Note: the PDK is modified. The flow below ran on ASAP7 with modified .lib files, in which the cells' delays, pin capacitances and power were randomly rescaled. The results are therefore not those of the original ASAP7. The other PDK files (.lef, .gds, wire RC) are unchanged.

File: src/rtl/branch_resolver_pkg.sv
// Shared definitions for the branch resolver: op encodings, FSM state
// constants and small op-classification helpers.
package branch_pkg;

    localparam int unsigned BR_OP_W = 3;

    // Branch op encodings as delivered by decode
    localparam logic [BR_OP_W-1:0] BR_BEQ  = 3'b000;
    localparam logic [BR_OP_W-1:0] BR_BNE  = 3'b001;
    localparam logic [BR_OP_W-1:0] BR_BLEZ = 3'b010;
    localparam logic [BR_OP_W-1:0] BR_BGTZ = 3'b011;
    localparam logic [BR_OP_W-1:0] BR_BLTZ = 3'b100;
    localparam logic [BR_OP_W-1:0] BR_BGEZ = 3'b101;

    // Resolver FSM states
    localparam int unsigned ST_W = 2;
    localparam logic [ST_W-1:0] ST_IDLE = 2'd0;
    localparam logic [ST_W-1:0] ST_REQ  = 2'd1;
    localparam logic [ST_W-1:0] ST_WAIT = 2'd2;
    localparam logic [ST_W-1:0] ST_DONE = 2'd3;

    // Encodings 110/111 are reserved
    function automatic logic br_op_legal(input logic [BR_OP_W-1:0] op);
        return (op <= BR_BGEZ);
    endfunction

    // Only BEQ/BNE compare against rt; the rest compare rs against zero
    function automatic logic br_op_binary(input logic [BR_OP_W-1:0] op);
        return (op == BR_BEQ) || (op == BR_BNE);
    endfunction

endpackage

File: src/rtl/branch_resolver_if.sv
// Decode / ALU-arbiter / fetch signal bundle for the branch resolver.
// slave: the resolver itself; master: the surrounding datapath.
interface branch_resolver_if #(
    parameter int unsigned BUS_WIDTH = 32,
    parameter int unsigned PC_WIDTH  = 32
) ();

    // Decode request
    logic                          br_valid;
    logic                          br_ready;
    logic [branch_pkg::BR_OP_W-1:0] br_op;
    logic [BUS_WIDTH-1:0]          br_rs;
    logic [BUS_WIDTH-1:0]          br_rt;
    logic [PC_WIDTH-1:0]           br_pc;
    logic [15:0]                   br_offset;

    // Shared ALU port
    logic                          alu_req;
    logic                          alu_gnt;
    logic [BUS_WIDTH-1:0]          alu_a;
    logic [BUS_WIDTH-1:0]          alu_b;
    logic [BUS_WIDTH-1:0]          alu_result;

    // Decision to fetch
    logic                          res_valid;
    logic                          res_ready;
    logic                          res_taken;
    logic [PC_WIDTH-1:0]           res_target;
    logic                          res_illegal;

    modport slave (
        input  br_valid, br_op, br_rs, br_rt, br_pc, br_offset,
        input  alu_gnt, alu_result,
        input  res_ready,
        output br_ready,
        output alu_req, alu_a, alu_b,
        output res_valid, res_taken, res_target, res_illegal
    );

    modport master (
        output br_valid, br_op, br_rs, br_rt, br_pc, br_offset,
        output alu_gnt, alu_result,
        output res_ready,
        input  br_ready,
        input  alu_req, alu_a, alu_b,
        input  res_valid, res_taken, res_target, res_illegal
    );

endinterface

File: src/rtl/branch_resolver_flag_eval.sv
// Combinational branch condition evaluation from an rs-minus-x ALU result.
// Kept separate so a future single-cycle branch path can reuse it.
module branch_flag_eval
    import branch_pkg::*;
#(
    parameter int unsigned BUS_WIDTH = 32
) (
    input  logic [BUS_WIDTH-1:0] alu_result,
    input  logic [BR_OP_W-1:0]   op,
    output logic                 taken
);

    logic zero;
    logic neg;

    // Derive zero/sign flags and select the condition for the op
    always_comb begin
        zero  = (alu_result == '0);
        neg   = alu_result[BUS_WIDTH-1];
        taken = 1'b0;
        case (op)
            BR_BEQ:  taken = zero;
            BR_BNE:  taken = !zero;
            BR_BLEZ: taken = zero | neg;
            BR_BGTZ: taken = !zero & !neg;
            BR_BLTZ: taken = neg;
            BR_BGEZ: taken = !neg;
            default: taken = 1'b0;
        endcase
    end

endmodule

File: src/rtl/branch_resolver.sv
// Multi-cycle branch resolver: accepts one branch from decode, borrows the
// shared ALU for rs - rt (or rs - 0), and returns a registered taken/target
// decision to fetch. All outputs come from flops or the state register.
module branch_resolver
    import branch_pkg::*;
#(
    parameter int unsigned BUS_WIDTH = 32,
    parameter int unsigned PC_WIDTH  = 32
) (
    input  logic             clk,
    input  logic             reset,
    branch_resolver_if.slave bus
);

    logic [ST_W-1:0]      state_q,       state_d;
    logic [BR_OP_W-1:0]   op_q,          op_d;
    logic [PC_WIDTH-1:0]  pc_q,          pc_d;
    logic [PC_WIDTH-1:0]  tgt_q,         tgt_d;
    logic [BUS_WIDTH-1:0] alu_a_q,       alu_a_d;
    logic [BUS_WIDTH-1:0] alu_b_q,       alu_b_d;
    logic                 res_valid_q,   res_valid_d;
    logic                 res_taken_q,   res_taken_d;
    logic [PC_WIDTH-1:0]  res_target_q,  res_target_d;
    logic                 res_illegal_q, res_illegal_d;

    logic [PC_WIDTH-1:0]  offset_ext;
    logic                 flag_taken;

    branch_flag_eval #(
        .BUS_WIDTH (BUS_WIDTH)
    ) u_flag_eval (
        .alu_result (bus.alu_result),
        .op         (op_q),
        .taken      (flag_taken)
    );

    // Next-state, operand capture and decision computation
    always_comb begin
        state_d       = state_q;
        op_d          = op_q;
        pc_d          = pc_q;
        tgt_d         = tgt_q;
        alu_a_d       = alu_a_q;
        alu_b_d       = alu_b_q;
        res_valid_d   = res_valid_q;
        res_taken_d   = res_taken_q;
        res_target_d  = res_target_q;
        res_illegal_d = res_illegal_q;

        // Word offset, sign-extended and scaled to bytes
        offset_ext = {{(PC_WIDTH-18){bus.br_offset[15]}}, bus.br_offset, 2'b00};

        case (state_q)
            ST_IDLE: begin
                if (bus.br_valid) begin
                    op_d  = bus.br_op;
                    pc_d  = bus.br_pc;
                    tgt_d = bus.br_pc + offset_ext;
                    if (br_op_legal(bus.br_op)) begin
                        alu_a_d       = bus.br_rs;
                        alu_b_d       = br_op_binary(bus.br_op) ? bus.br_rt : '0;
                        res_taken_d   = 1'b0;
                        res_illegal_d = 1'b0;
                        state_d       = ST_REQ;
                    end else begin
                        res_taken_d   = 1'b0;
                        res_illegal_d = 1'b1;
                        res_target_d  = bus.br_pc;
                        state_d       = ST_DONE;
                    end
                end
            end
            ST_REQ: begin
                if (bus.alu_gnt) begin
                    state_d = ST_WAIT;
                end
            end
            ST_WAIT: begin
                res_taken_d  = flag_taken;
                res_target_d = flag_taken ? tgt_q : pc_q;
                state_d      = ST_DONE;
            end
            default: begin
                // res_valid trails entry into DONE by one cycle; the
                // handshake is only honoured once it is visible to fetch
                if (res_valid_q && bus.res_ready) begin
                    res_valid_d = 1'b0;
                    state_d     = ST_IDLE;
                end else begin
                    res_valid_d = 1'b1;
                end
            end
        endcase
    end

    // State and datapath registers with synchronous reset
    always_ff @(posedge clk) begin
        if (reset) begin
            state_q       <= ST_IDLE;
            op_q          <= '0;
            pc_q          <= '0;
            tgt_q         <= '0;
            alu_a_q       <= '0;
            alu_b_q       <= '0;
            res_valid_q   <= 1'b0;
            res_taken_q   <= 1'b0;
            res_target_q  <= '0;
            res_illegal_q <= 1'b0;
        end else begin
            state_q       <= state_d;
            op_q          <= op_d;
            pc_q          <= pc_d;
            tgt_q         <= tgt_d;
            alu_a_q       <= alu_a_d;
            alu_b_q       <= alu_b_d;
            res_valid_q   <= res_valid_d;
            res_taken_q   <= res_taken_d;
            res_target_q  <= res_target_d;
            res_illegal_q <= res_illegal_d;
        end
    end

    // Drive the interface from flops and state decode only
    always_comb begin
        bus.br_ready    = (state_q == ST_IDLE);
        bus.alu_req     = (state_q == ST_REQ);
        bus.alu_a       = alu_a_q;
        bus.alu_b       = alu_b_q;
        bus.res_valid   = res_valid_q;
        bus.res_taken   = res_taken_q;
        bus.res_target  = res_target_q;
        bus.res_illegal = res_illegal_q;
    end

endmodule

File: src/flat_wrapper.sv
// flat-port wrapper written by rule: the top's interface ports become plain ports
module branch_resolver_flat import branch_pkg::*;
#(
    parameter int unsigned BUS_WIDTH = 32,
    parameter int unsigned PC_WIDTH  = 32
)
  (clk, reset, bus_br_valid, bus_br_op, bus_br_rs, bus_br_rt, bus_br_pc, bus_br_offset, bus_alu_gnt, bus_alu_result, bus_res_ready, bus_br_ready, bus_alu_req, bus_alu_a, bus_alu_b, bus_res_valid, bus_res_taken, bus_res_target, bus_res_illegal);
  branch_resolver_if #(.BUS_WIDTH(BUS_WIDTH), .PC_WIDTH(PC_WIDTH)) bus_i ();
  input  logic clk;
  input  logic reset;
  input wire logic [$bits(bus_i.br_valid)-1:0] bus_br_valid;
  input wire logic [$bits(bus_i.br_op)-1:0] bus_br_op;
  input wire logic [$bits(bus_i.br_rs)-1:0] bus_br_rs;
  input wire logic [$bits(bus_i.br_rt)-1:0] bus_br_rt;
  input wire logic [$bits(bus_i.br_pc)-1:0] bus_br_pc;
  input wire logic [$bits(bus_i.br_offset)-1:0] bus_br_offset;
  input wire logic [$bits(bus_i.alu_gnt)-1:0] bus_alu_gnt;
  input wire logic [$bits(bus_i.alu_result)-1:0] bus_alu_result;
  input wire logic [$bits(bus_i.res_ready)-1:0] bus_res_ready;
  output wire logic [$bits(bus_i.br_ready)-1:0] bus_br_ready;
  output wire logic [$bits(bus_i.alu_req)-1:0] bus_alu_req;
  output wire logic [$bits(bus_i.alu_a)-1:0] bus_alu_a;
  output wire logic [$bits(bus_i.alu_b)-1:0] bus_alu_b;
  output wire logic [$bits(bus_i.res_valid)-1:0] bus_res_valid;
  output wire logic [$bits(bus_i.res_taken)-1:0] bus_res_taken;
  output wire logic [$bits(bus_i.res_target)-1:0] bus_res_target;
  output wire logic [$bits(bus_i.res_illegal)-1:0] bus_res_illegal;
  assign bus_i.br_valid = bus_br_valid;
  assign bus_i.br_op = bus_br_op;
  assign bus_i.br_rs = bus_br_rs;
  assign bus_i.br_rt = bus_br_rt;
  assign bus_i.br_pc = bus_br_pc;
  assign bus_i.br_offset = bus_br_offset;
  assign bus_i.alu_gnt = bus_alu_gnt;
  assign bus_i.alu_result = bus_alu_result;
  assign bus_i.res_ready = bus_res_ready;
  assign bus_br_ready = bus_i.br_ready;
  assign bus_alu_req = bus_i.alu_req;
  assign bus_alu_a = bus_i.alu_a;
  assign bus_alu_b = bus_i.alu_b;
  assign bus_res_valid = bus_i.res_valid;
  assign bus_res_taken = bus_i.res_taken;
  assign bus_res_target = bus_i.res_target;
  assign bus_res_illegal = bus_i.res_illegal;
  branch_resolver #(.BUS_WIDTH(BUS_WIDTH), .PC_WIDTH(PC_WIDTH)) u_core (.clk(clk), .reset(reset), .bus(bus_i));
endmodule
File: config.mk
export PLATFORM = asap7
export DESIGN_NAME = branch_resolver_flat
export DESIGN_NICKNAME = d
export VERILOG_FILES = /design/src/rtl/branch_resolver_pkg.sv /design/src/rtl/branch_resolver_if.sv /design/src/rtl/branch_resolver_flag_eval.sv /design/src/rtl/branch_resolver.sv /design/src/flat_wrapper.sv
export SDC_FILE = /design/constraint.sdc
export NUM_CORES = 1
export LEC_CHECK = 0
export ABC_AREA = 1
export ABC_CLOCK_PERIOD_IN_PS = 250
export BC_NLDM_LIB_FILES = /design/modified/asap7sc7p5t_AO_RVT_FF_nldm_211120.lib /design/modified/asap7sc7p5t_INVBUF_RVT_FF_nldm_220122.lib /design/modified/asap7sc7p5t_OA_RVT_FF_nldm_211120.lib /design/modified/asap7sc7p5t_SIMPLE_RVT_FF_nldm_211120.lib /design/modified/asap7sc7p5t_SEQ_RVT_FF_nldm_220123.lib
export BUFFER_PORTS_ARGS = -buffer_cell BUFx2_ASAP7_75t_R
export CAP_MARGIN = 20
export CORE_UTILIZATION = 30
export CORNER = BC
export CTS_CLUSTER_DIAMETER = 20
export CTS_CLUSTER_SIZE = 24
export DETAILED_ROUTE_END_ITERATION = 6
export GPL_TIMING_DRIVEN = 0
export MAX_ROUTING_LAYER = M5
export PLACE_DENSITY = 0.6
export SETUP_SLACK_MARGIN = 30.0
export SYNTH_ARGS = -nofsm -noshare
export SYNTH_HDL_FRONTEND = slang
export SYNTH_SLANG_ARGS = --single-unit
File: constraint.sdc
# times in ps, capacitances in fF
create_clock -name clk -period 250 [get_ports clk]
set_clock_uncertainty 5 [all_clocks]
set_input_delay 37.5 -clock clk [delete_from_list [all_inputs] [get_ports clk]]
set_output_delay 37.5 -clock clk [all_outputs]
set_load 5 [all_outputs]
File: asap7_excerpts/config.mk
# Some lines of asap7/config.mk
# The design's config.mk overrides what is set with ?=.
export DONT_USE_CELLS          = *x1p*_ASAP7* *xp*_ASAP7*
export DONT_USE_CELLS          += SDF* ICG*
export PLACE_DENSITY ?= 0.60
export MIN_ROUTING_LAYER       ?= M2
export MIN_CLK_ROUTING_LAYER   ?= M4
export MAX_ROUTING_LAYER       ?= M7
File: asap7_excerpts/tech.lef
# Some lines of asap7/lef/asap7_tech_1x_201209.lef
LAYER M2
  TYPE ROUTING ;
  DIRECTION HORIZONTAL ;
  WIDTH 0.018 ;
  PITCH 0.045 0.036 ;
END M2
LAYER M3
  TYPE ROUTING ;
  DIRECTION VERTICAL ;
  PITCH 0.036 ;
  WIDTH 0.018 ;
END M3
LAYER M4
  TYPE ROUTING ;
  DIRECTION HORIZONTAL ;
  PITCH 0.048 ;
  WIDTH 0.024 ;
END M4
LAYER M5
  TYPE ROUTING ;
  DIRECTION VERTICAL ;
  PITCH 0.048 ;
  WIDTH 0.024 ;
END M5
LAYER M6
  TYPE ROUTING ;
  DIRECTION HORIZONTAL ;
  PITCH 0.064 ;
  WIDTH 0.032 ;
END M6
LAYER M7
  TYPE ROUTING ;
  DIRECTION VERTICAL ;
  PITCH 0.064 ;
  WIDTH 0.032 ;
  TYPE ROUTING ;
  DIRECTION VERTICAL ;
END M7
# Some lines of asap7/lef/asap7sc7p5t_28_R_1x_220121a.lef
SITE asap7sc7p5t
  CLASS CORE ;
  SIZE 0.054 BY 0.270 ;
END asap7sc7p5t
File: asap7_excerpts/setRC.tcl
# Some lines of asap7/setRC.tcl
# Resistance in kohm and capacitance in fF, per um of wire. Final timing uses extracted values instead.
set_layer_rc -layer M2 -resistance 4.62311E-02 -capacitance 1.84542E-01
set_layer_rc -layer M3 -resistance 3.63251E-02 -capacitance 1.53955E-01
set_layer_rc -layer M4 -resistance 2.03083E-02 -capacitance 1.89434E-01
set_layer_rc -layer M5 -resistance 1.93005E-02 -capacitance 1.71593E-01
set_layer_rc -layer M6 -resistance 1.18619E-02 -capacitance 1.76146E-01
set_layer_rc -layer M7 -resistance 1.25311E-02 -capacitance 1.47030E-01
set_wire_rc -signal -resistance 3.23151E-02 -capacitance 1.73323E-01
set_wire_rc -clock -resistance 5.13971E-02 -capacitance 1.44549E-01
File: asap7_excerpts/modified/cells.lib
/* modified .lib (not the original values) */
/* Excerpt of the modified library that the flow read. Cells: for some kinds of gate, the type with
   the most instances after synthesis. It also covers part of the worst setup path after layout.
   Some of that path's arcs have their delay table, with only the index points near the path's slews
   and loads. Further tables are examples, with their first few index points only. All files have
   the units and conditions of the first. Everything else is left out. */
/* /design/modified/asap7sc7p5t_AO_RVT_FF_nldm_211120.lib (modified) */
library (asap7sc7p5t_AO_RVT_FF_nldm_211120) {
  delay_model : table_lookup;
  capacitive_load_unit (1,ff);
  leakage_power_unit : "1pW";
  time_unit : "1ps";
  voltage_unit : "1V";
  nom_voltage : 0.77;
  lu_table_template (delay_template_7x7_x1) {
    variable_1 : input_net_transition;
    variable_2 : total_output_net_capacitance;
  }
  power_lut_template (power_template_7x7_x1) {
    variable_1 : input_transition_time;
    variable_2 : total_output_net_capacitance;
  }
  cell (AO21x1_ASAP7_75t_R) {
    area : 0.08748;
    pin (Y) {
      direction : output;
      function : "(A1 * A2) + (B)";
      max_capacitance : 46.08;
      timing () {
        related_pin : "A1";
        timing_sense : positive_unate;
        timing_type : combinational;
        cell_fall (delay_template_7x7_x1) {
          index_1 ("20, 40");
          index_2 ("0.72, 1.44, 2.88, 5.76");
          values ( \
            "14.3419, 16.0364, 18.9586, 24.298", \
            "17.5824, 19.315, 22.321, 27.7463" \
          );
        }
      }
    }
    pin (A1) {
      direction : input;
      capacitance : 0.78121;
    }
    pin (A2) {
      direction : input;
      capacitance : 0.799058;
    }
    pin (B) {
      direction : input;
      capacitance : 0.799423;
    }
  }
  cell (AOI21x1_ASAP7_75t_R) {
    area : 0.11664;
    leakage_power () {
      value : 207.637;
    }
    pin (Y) {
      direction : output;
      function : "(!A1 * !B) + (!A2 * !B)";
      max_capacitance : 23.04;
      internal_power () {
        related_pin : "B";
        when : "(!A1 * !A2)";
        rise_power (power_template_7x7_x1) {
          index_1 ("5, 10");
          index_2 ("0.36, 0.72, 1.44");
          values ( \
            "0.240352, 0.243891, 0.247568", \
            "0.236307, 0.23827, 0.241734" \
          );
        }
      }
    }
    pin (A1) {
      direction : input;
      capacitance : 1.56214;
    }
    pin (A2) {
      direction : input;
      capacitance : 1.37311;
    }
    pin (B) {
      direction : input;
      capacitance : 1.56444;
    }
  }
}
/* /design/modified/asap7sc7p5t_INVBUF_RVT_FF_nldm_220122.lib (modified) */
library (asap7sc7p5t_INVBUF_RVT_FF_nldm_211120) {
  lu_table_template (delay_template_7x7_x1) {
    variable_1 : input_net_transition;
    variable_2 : total_output_net_capacitance;
  }
  cell (BUFx2_ASAP7_75t_R) {
    area : 0.0729;
    leakage_power () {
      value : 144.384;
    }
    pin (Y) {
      direction : output;
      function : "A";
      max_capacitance : 92.16;
      timing () {
        related_pin : "A";
        timing_sense : positive_unate;
        timing_type : combinational;
        cell_fall (delay_template_7x7_x1) {
          index_1 ("20, 40");
          index_2 ("2.88, 5.76, 11.52, 23.04");
          values ( \
            "14.6732, 17.4012, 22.3675, 32.0632", \
            "18.1896, 21.0106, 26.0422, 35.7502" \
          );
        }
      }
    }
    pin (A) {
      direction : input;
      capacitance : 0.519338;
    }
  }
  cell (INVx1_ASAP7_75t_R) {
    area : 0.04374;
    leakage_power () {
      value : 50.5551;
    }
    pin (Y) {
      direction : output;
      function : "!A";
      max_capacitance : 46.08;
      timing () {
        related_pin : "A";
        timing_sense : negative_unate;
        timing_type : combinational;
        cell_fall (delay_template_7x7_x1) {
          index_1 ("10, 20, 40");
          index_2 ("2.88, 5.76");
          values ( \
            "9.32315, 14.7392", \
            "11.7743, 17.4243", \
            "15.3293, 22.3449" \
          );
        }
      }
    }
    pin (A) {
      direction : input;
      capacitance : 0.656367;
    }
  }
}
/* /design/modified/asap7sc7p5t_OA_RVT_FF_nldm_211120.lib (modified) */
library (asap7sc7p5t_OA_RVT_FF_nldm_211120) {
  lu_table_template (delay_template_7x7_x1) {
    variable_1 : input_net_transition;
    variable_2 : total_output_net_capacitance;
  }
  cell (OA21x2_ASAP7_75t_R) {
    area : 0.10206;
    leakage_power () {
      value : 262.832;
    }
    pin (Y) {
      direction : output;
      function : "(A1 * B) + (A2 * B)";
      max_capacitance : 92.16;
      timing () {
        related_pin : "A1";
        timing_sense : positive_unate;
        timing_type : combinational;
        cell_rise (delay_template_7x7_x1) {
          index_1 ("5, 10, 20");
          index_2 ("1.44, 2.88");
          values ( \
            "11.5195, 13.3833", \
            "12.5959, 14.4601", \
            "14.6596, 16.5046" \
          );
        }
      }
    }
    pin (A1) {
      direction : input;
      capacitance : 0.69256;
    }
    pin (A2) {
      direction : input;
      capacitance : 0.726309;
    }
    pin (B) {
      direction : input;
      capacitance : 0.71268;
    }
  }
}
/* /design/modified/asap7sc7p5t_SIMPLE_RVT_FF_nldm_211120.lib (modified) */
library (asap7sc7p5t_SIMPLE_RVT_FF_nldm_250407) {
  lu_table_template (delay_template_7x7) {
    variable_1 : input_net_transition;
    variable_2 : total_output_net_capacitance;
  }
  power_lut_template (power_template_7x7) {
    variable_1 : input_transition_time;
    variable_2 : total_output_net_capacitance;
  }
  cell (AND2x2_ASAP7_75t_R) {
    area : 0.08748;
    cell_leakage_power : 209.282;
    leakage_power () {
      value : 209.282;
    }
    pin (Y) {
      direction : output;
      function : "(A * B)";
      max_capacitance : 92.16;
      timing () {
        related_pin : "A";
        timing_sense : positive_unate;
        timing_type : combinational;
        cell_rise (delay_template_7x7) {
          index_1 ("5, 10");
          index_2 ("1.44, 2.88");
          values ( \
            "18.9111, 22.1493", \
            "20.1734, 23.4085" \
          );
        }
      }
    }
    pin (A) {
      direction : input;
      capacitance : 0.616424;
    }
    pin (B) {
      direction : input;
      capacitance : 0.628942;
    }
  }
  cell (MAJx2_ASAP7_75t_R) {
    area : 0.13122;
    cell_leakage_power : 258.147;
    leakage_power () {
      value : 258.147;
    }
    pin (Y) {
      direction : output;
      function : "(A * B) + (A * C) + (B * C)";
      max_capacitance : 92.16;
      timing () {
        related_pin : "A";
        timing_sense : positive_unate;
        timing_type : combinational;
        cell_rise (delay_template_7x7) {
          index_1 ("5, 10, 20");
          index_2 ("1.44, 2.88");
          values ( \
            "12.057, 13.9224", \
            "13.1049, 14.9674", \
            "15.1777, 17.0347" \
          );
        }
      }
    }
    pin (A) {
      direction : input;
      capacitance : 0.851515;
    }
    pin (B) {
      direction : input;
      capacitance : 1.6134;
    }
    pin (C) {
      direction : input;
      capacitance : 1.38941;
    }
  }
  cell (NAND2x1_ASAP7_75t_R) {
    area : 0.08748;
    cell_leakage_power : 155.539;
    leakage_power () {
      value : 155.539;
    }
    pin (Y) {
      direction : output;
      function : "(!A) + (!B)";
      max_capacitance : 46.08;
      timing () {
        related_pin : "A";
        timing_sense : negative_unate;
        timing_type : combinational;
        cell_rise (delay_template_7x7) {
          index_1 ("20, 40");
          index_2 ("5.76, 11.52");
          values ( \
            "20.368, 32.1072", \
            "25.7873, 37.5267" \
          );
        }
      }
      internal_power () {
        related_pin : "B";
        rise_power (power_template_7x7) {
          index_1 ("5, 10, 20");
          index_2 ("0.72, 1.44, 2.88");
          values ( \
            "0.222733, 0.243519, 0.262538", \
            "0.203146, 0.22118, 0.242156", \
            "0.196221, 0.20701, 0.221484" \
          );
        }
      }
    }
    pin (A) {
      direction : input;
      capacitance : 1.43504;
    }
    pin (B) {
      direction : input;
      capacitance : 1.43713;
    }
  }
  cell (NOR2x1_ASAP7_75t_R) {
    area : 0.08748;
    cell_leakage_power : 76.6077;
    leakage_power () {
      value : 76.6077;
    }
    pin (Y) {
      direction : output;
      function : "(!A * !B)";
      max_capacitance : 46.08;
      timing () {
        related_pin : "B";
        timing_sense : negative_unate;
        timing_type : combinational;
        cell_rise (delay_template_7x7) {
          index_1 ("10, 20, 40, 80");
          index_2 ("1.44, 2.88, 5.76");
          values ( \
            "10.1845, 14.3054, 22.3583", \
            "12.8547, 17.6779, 25.7707", \
            "16.3143, 22.6121, 32.4973", \
            "20.8756, 29.1897, 42.1659" \
          );
        }
      }
    }
    pin (A) {
      direction : input;
      capacitance : 1.28554;
    }
    pin (B) {
      direction : input;
      capacitance : 1.30294;
    }
  }
  cell (OR4x1_ASAP7_75t_R) {
    area : 0.10206;
    cell_leakage_power : 133.849;
    leakage_power () {
      value : 133.849;
    }
    pin (Y) {
      direction : output;
      function : "(A) + (B) + (C) + (D)";
      max_capacitance : 46.08;
      timing () {
        related_pin : "A";
        timing_sense : positive_unate;
        timing_type : combinational;
        cell_rise (delay_template_7x7) {
          index_1 ("5, 10, 20");
          index_2 ("0.72, 1.44, 2.88");
          values ( \
            "10.7739, 12.9985, 17.1704", \
            "12.3133, 14.5406, 18.7247", \
            "14.4354, 16.707, 20.9267" \
          );
        }
      }
    }
    pin (A) {
      direction : input;
      capacitance : 0.670069;
    }
    pin (B) {
      direction : input;
      capacitance : 0.625918;
    }
    pin (C) {
      direction : input;
      capacitance : 0.624581;
    }
    pin (D) {
      direction : input;
      capacitance : 0.643052;
    }
  }
  cell (XOR2x2_ASAP7_75t_R) {
    area : 0.16038;
    cell_leakage_power : 258.661;
    leakage_power () {
      value : 258.661;
    }
    pin (Y) {
      direction : output;
      function : "(A * !B) + (!A * B)";
      max_capacitance : 92.16;
      timing () {
        related_pin : "A";
        timing_sense : non_unate;
        timing_type : combinational;
        cell_rise (delay_template_7x7) {
          index_1 ("5, 10");
          index_2 ("1.44, 2.88");
          values ( \
            "23.4709, 26.0977", \
            "24.9618, 27.5928" \
          );
        }
      }
    }
    pin (A) {
      direction : input;
      capacitance : 0.955993;
    }
    pin (B) {
      direction : input;
      capacitance : 1.03847;
    }
  }
}
/* /design/modified/asap7sc7p5t_SEQ_RVT_FF_nldm_220123.lib (modified) */
library (asap7sc7p5t_SEQ_RVT_FF_nldm_220123) {
  lu_table_template (delay_template_7x7) {
    variable_1 : input_net_transition;
    variable_2 : total_output_net_capacitance;
  }
  power_lut_template (passive_power_template_7x1) {
    variable_1 : input_transition_time;
  }
  cell (DFFHQNx1_ASAP7_75t_R) {
    area : 0.2916;
    leakage_power () {
      value : 259.201;
    }
    pin (QN) {
      direction : output;
      function : "IQN";
      max_capacitance : 46.08;
      timing () {
        related_pin : "CLK";
        timing_sense : non_unate;
        timing_type : rising_edge;
        cell_fall (delay_template_7x7) {
          index_1 ("5, 10, 20");
          index_2 ("2.88, 5.76, 11.52");
          values ( \
            "32.8367, 39.8361, 51.5104", \
            "34.0451, 41.0437, 52.7064", \
            "36.1859, 43.1868, 54.8734" \
          );
        }
      }
    }
    pin (CLK) {
      direction : input;
      capacitance : 0.50113;
      internal_power () {
        when : "(!D * !QN)";
        fall_power (passive_power_template_7x1) {
          index_1 ("5, 10, 20");
          values ( \
            "0.569352, 0.564756, 0.560666" \
          );
        }
      }
    }
    pin (D) {
      direction : input;
      capacitance : 0.596496;
    }
    ff (IQN,IQNN) {
      clocked_on : "CLK";
      next_state : "!D";
    }
  }
}
# results with the modified .lib
## Use of the excerpt's cells after synthesis

Cells by type:

| cell type | count | area (um^2) |
|---|---|---|
| INVx1 | 246 | 10.760 |
| DFFHQNx1 | 166 | 48.406 |
| AOI21x1 | 142 | 16.563 |
| AO21x1 | 135 | 11.810 |
| NAND2x1 | 127 | 11.110 |
| BUFx2 | 69 | 5.030 |
| NOR2x1 | 58 | 5.074 |
| OA21x2 | 47 | 4.797 |
| OR4x1 | 35 | 3.572 |
| XOR2x2 | 34 | 5.453 |
| MAJx2 | 5 | 0.656 |
| AND2x2 | 3 | 0.262 |
| types not in the excerpt (21) | 190 | 24.232 |
| total | 1257 | 147.725 |

## Cell delays on the worst setup path of the routed design

Loads are pin plus wire capacitance. Wire resistance can move a delay away from a plain table lookup.

| start of the path | value |
|---|---|
| path type | reg2reg |
| clock arrival at the launching flip-flop | 38.1 ps |

Arcs:

| cell type | timing arc | edge in and out | input wire delay (ps) | slew at the input (ps) | fanout | output load (fF) | arc delay (ps) |
|---|---|---|---|---|---|---|---|
| DFFHQNx1 | CLK -> QN | rise -> fall | 0.0 | 7.4 | 4 | 4.25 | 36.6 |
| NAND2x1 | A -> Y | fall -> rise | 0.2 | 25.7 | 7 | 6.40 | 22.8 |
| NOR2x1 | A -> Y | rise -> fall | 0.4 | 35.7 | 3 | 3.45 | 24.0 |
| NOR2x1 | B -> Y | fall -> rise | 0.3 | 29.3 | 5 | 4.39 | 24.1 |
| INVx1 | A -> Y | rise -> fall | 1.3 | 36.9 | 6 | 4.93 | 19.2 |
| BUFx2 | A -> Y | fall -> fall | 0.2 | 27.5 | 10 | 10.82 | 21.9 |
| AO21x1 | A1 -> Y | fall -> fall | 2.9 | 25.1 | 1 | 1.79 | 17.5 |
| AOI21x1 | B -> Y | fall -> rise | 0.2 | 9.9 | 1 | 0.70 | 6.9 |

| end of the path | value |
|---|---|
| data arrival time | 216.9 ps |
| data required time | 273.7 ps |
| path slack | 56.8 ps |

# results with the modified .lib
==> results.md <==
- After clock tree synthesis, the clock-pin slew on the worst setup and hold paths is roughly 8.4 ps.
- The area share of the largest cell type after synthesis is between 30% and 40%.
- The final design instance area without fill is 179 µm².
- The number of antenna diodes in the final layout is 0.
- The die boundary width is roughly 24 µm.
- The final-layout setup total negative slack is 0 ps.
- The arrival time at the worst endpoint is between 200 and 250 ps.
- The top-level I/O count is approximately 250.
- For the pin with the worst max-slew slack, the measured transition is about 60 ps.
- The cell area power density is about 19000 nW/µm².
- Setup repair after global routing left no endpoint under its margin.
- The required time at the worst-slack endpoint is between 200 and 300 ps.
- The root buffer cell is BUFx8.
- The sum of internal, switching and leakage power is between 3 and 4 mW.
- The post-synthesis instance area is ~150 µm².
- Tracing the worst setup path back leads to its startpoint at u_core.state_q[1].
- The total nets after synthesis is ~1400.
- For this run, the number of Yosys warnings is 1.
- The die footprint is slightly below 600 µm².
- The detailed router placed ~12000 vias in this run.
- Across the run, the number of max-cap violations was 0.
- The number of nets in the final layout is 1688.
- For this run, the detailed router's first-pass iteration total came to 4.
- In the final layout, flip-flops and latches occupy approximately 48 µm².
- Once the floorplan was initialized, standard cells occupied 30.5% of the core.
- In the routed layout, each cell is associated on average with a via count of just under 7.
- The depth of the worst register-to-register path is 7.
- The number of standard cells in the final layout excluding fillers is approximately 1700.
- The worst setup slack for register-to-register paths is 57 ps.
- The insertion delay of the later-clocked pin in the worst-skew pair is roughly 45 ps.
- The area growth from synthesis to layout is 21.2%.
- The post-synthesis sequential element count is 166.
- The synthesized area divided by synthesized cell count is 0.118 µm².
- After floorplanning, the core was divided into 81 placement rows.
- The placed cell count is roughly 1700.
- Headroom to the max-slew limit came out at between 80% and 90%.
- The kind of capture point of the worst setup path is a register.
- Counting every instance in the synthesized netlist gives 1257.
- Of all flip-flops after synthesis, the portion carrying an async set or reset was 0%.
- The post-route clock period utilization is 77.3%.
- The number of distinct library cells after synthesis is 33.
- The most instantiated flip-flop cell in the synthesis netlist is DFFHQNx1.
- The category of the most critical setup path is register to register.
- The launch instance of the worst register-to-register path is u_core.state_q[1].
- STA classifies the critical path startpoint as a register.
- In this run the remaining antenna-violating nets after routing total 0.
- The CTS tree is done.
- Setup violations remaining at the end of the flow were counted as 0.
- The top fanout value on the critical path is 10.
- For this run, design rule violations remaining after detail routing come to 0.
- The critical register-to-register path endpoint is u_core.bus.res_target[30].
- The global-route total usage across every layer is a little over a tenth.
- In the post-synthesis netlist, the cell with the most instances is INVx1.
- The layout cell share with drive strength beyond 1 is 34.2%.
- The area after detailed placement is between 150 and 200 µm².
- Detailed placement ended at an HPWL of about 3.3 mm.
- The number of hold violations in the final report came to 0.
- The vertical extent of the die is around 24 µm.
- In this run the worst setup path terminates at u_core.bus.res_target[30].
- In the final layout, the multi-input gates occupy ~82 µm².
- Input and output buffers added on the ports amount to 249.
- Clock tree synthesis found a total of between 150 and 200 sinks.
- The congestion estimate from routability-driven global placement came to roughly 0.64.
- The tightest min-delay check is of the input port to register type.
- The worst slack on hold paths is around 1.9 ps.
- The maximum number of pins on one net before global-route repair is 17.
- Buffers inserted during clock tree synthesis total 17.
- The share of synthesized area occupied by flip-flops and latches is about a third.
- The maximum number of buffers from clock root to sink is 2.
- The leakage power figure is approximately 200 nW.
- The wire length per cell after detailed routing is around 2.3 µm.
- The first-pass GRT wire length is a little under 6 mm.
- Sorting the synthesized cells by area gives the leading types as DFFHQNx1 (33%), AOI21x1 (11%), AO21x1 (8.0%).
- The filler cells instantiated in the layout total between 2000 and 2500.
- The first routing iteration left 164 violations.
- The routed design has ~3.9 mm of wire.
- In the synthesized netlist, the cells that appear most often are INVx1 (246), DFFHQNx1 (166), AOI21x1 (142).
- The flow ran to the end, and the final reports show no timing, DRC or antenna violations.
- The core region is between 400 and 500 µm².
- The time the final worst path needs with I/O delays and setup is between 150 and 200 ps.
- For this run, the top clock speed supported by timing is about 5200 MHz.
- The largest area contributor in the synthesized netlist is DFFHQNx1.
- For this run the aggregate overflow at the end of global routing stands at 0.
- The via count of the first global-routing pass is between 10000 and 15000.
- Across the VDD grid, the largest voltage drop is 7.87 mV.
- CTS built an H-tree with a depth of 4.
- The max-slew violation total from the final report is 0.
[sequential cells by signal, indices dropped and copies added, names as in the netlist]
name,flops
u_core.tgt_q,30
u_core.bus.alu_b,32
u_core.bus.res_target,32
u_core.bus.res_valid,1
u_core.bus.alu_a,32
u_core.bus.res_illegal,1
u_core.op_q,3
u_core.state_q,2
u_core.bus.res_taken,1
u_core.pc_q,32
[cell families after synthesis]
kind of cell,share of synthesized area [%]
AOI/OAI and AO/OA,31.5
xor gates and xnor gates,5.35
adders and majority gates,0.582
buffers and inverters,11.5
DFF,32.8
and+or+nand+nor,18.3
[critical path, cell delays in order (launching register included)]
cell and delay, ps:
DFFHQNx1 37, NAND2x1 23, NOR2x1 24, NOR2x1 24, INVx1 19, BUFx2 22, AO21x1 17, AOI21x1 7
[metal layers]
metal | track usage, % | routed length [µm]
M2 | 18.9 | 1630
M7 | - | 0
M5 | 2.00 | 133
M4 | 2.78 | 381
M3 | 15.6 | 1800
M6 | - | 0
[worst min path at each step]
| stage | slack (ps) | cells after the start | from | endpoint |
|---|---|---|---|---|
| floorplan | 29 | 2 | u_core.bus.res_target[10] | u_core.bus.res_target[10] |
| global placement | 27 | 2 | u_core.bus.alu_b[21] | u_core.bus.alu_b[21] |
| detailed placement | 28 | 2 | u_core.bus.alu_b[14] | u_core.bus.alu_b[14] |
| CTS | 2 | 2 | bus_br_rt[28] | u_core.bus.alu_b[28] |
| global route | 0.3 | 2 | bus_br_rt[0] | u_core.bus.alu_b[0] |
| finish | 2 | 2 | bus_br_rt[0] | u_core.bus.alu_b[0] |
[through the flow]
step / util [%] / setup slack [ps]
finish: 37.0 / 56.8
global route: 37.0 / 49.3
CTS: 36.8 / 56.9
detailed placement: 35.2 / 34.4
global placement: 35.2 / 35.1
floorplan: - / 55.4
[report_power, final]
group / leakage, nW / internal (mW) / switching, mW
sequential: 46.3 / 0.941 / 0.0902
combinational: 144 / 0.407 / 0.832
clock: 10.9 / 0.618 / 0.480
[timing repair]
action / 4_1_cts / 5_1_grt
setup buffers: 0 / 0
hold buffers: 0 / 10
endpoints found under the hold margin: 0 / 10
setup endpoints to repair: 0 / 0
resized for setup: 0 / 0
[placed cells by master, fill, tap and decap left out, types with 38 or more instances in the layout]
cell | netlist | layout
INVx1 | 246 | 246
BUFx2 | 69 | 328
OA21x2 | 47 | 47
AOI21x1 | 142 | 142
AO21x1 | 135 | 135
OA211x2 | 38 | 38
NOR2x1 | 58 | 58
OAI21x1 | 39 | 39
DFFHQNx1 | 166 | 166
NAND2x1 | 127 | 127
[layout make-up]
class / count / area share, %
clock buffer: 19 / 3.09
timing repair buffer: 259 / 10.5
inverter: 251 / 6.18
buffer: 76 / 3.28
sequential: 166 / 27.0
tap: 162 / 2.64
multi-input combinational: 764 / 46.0
clock inverter: 13 / 1.24
Note: power is estimated with default switching activity, not from simulation.
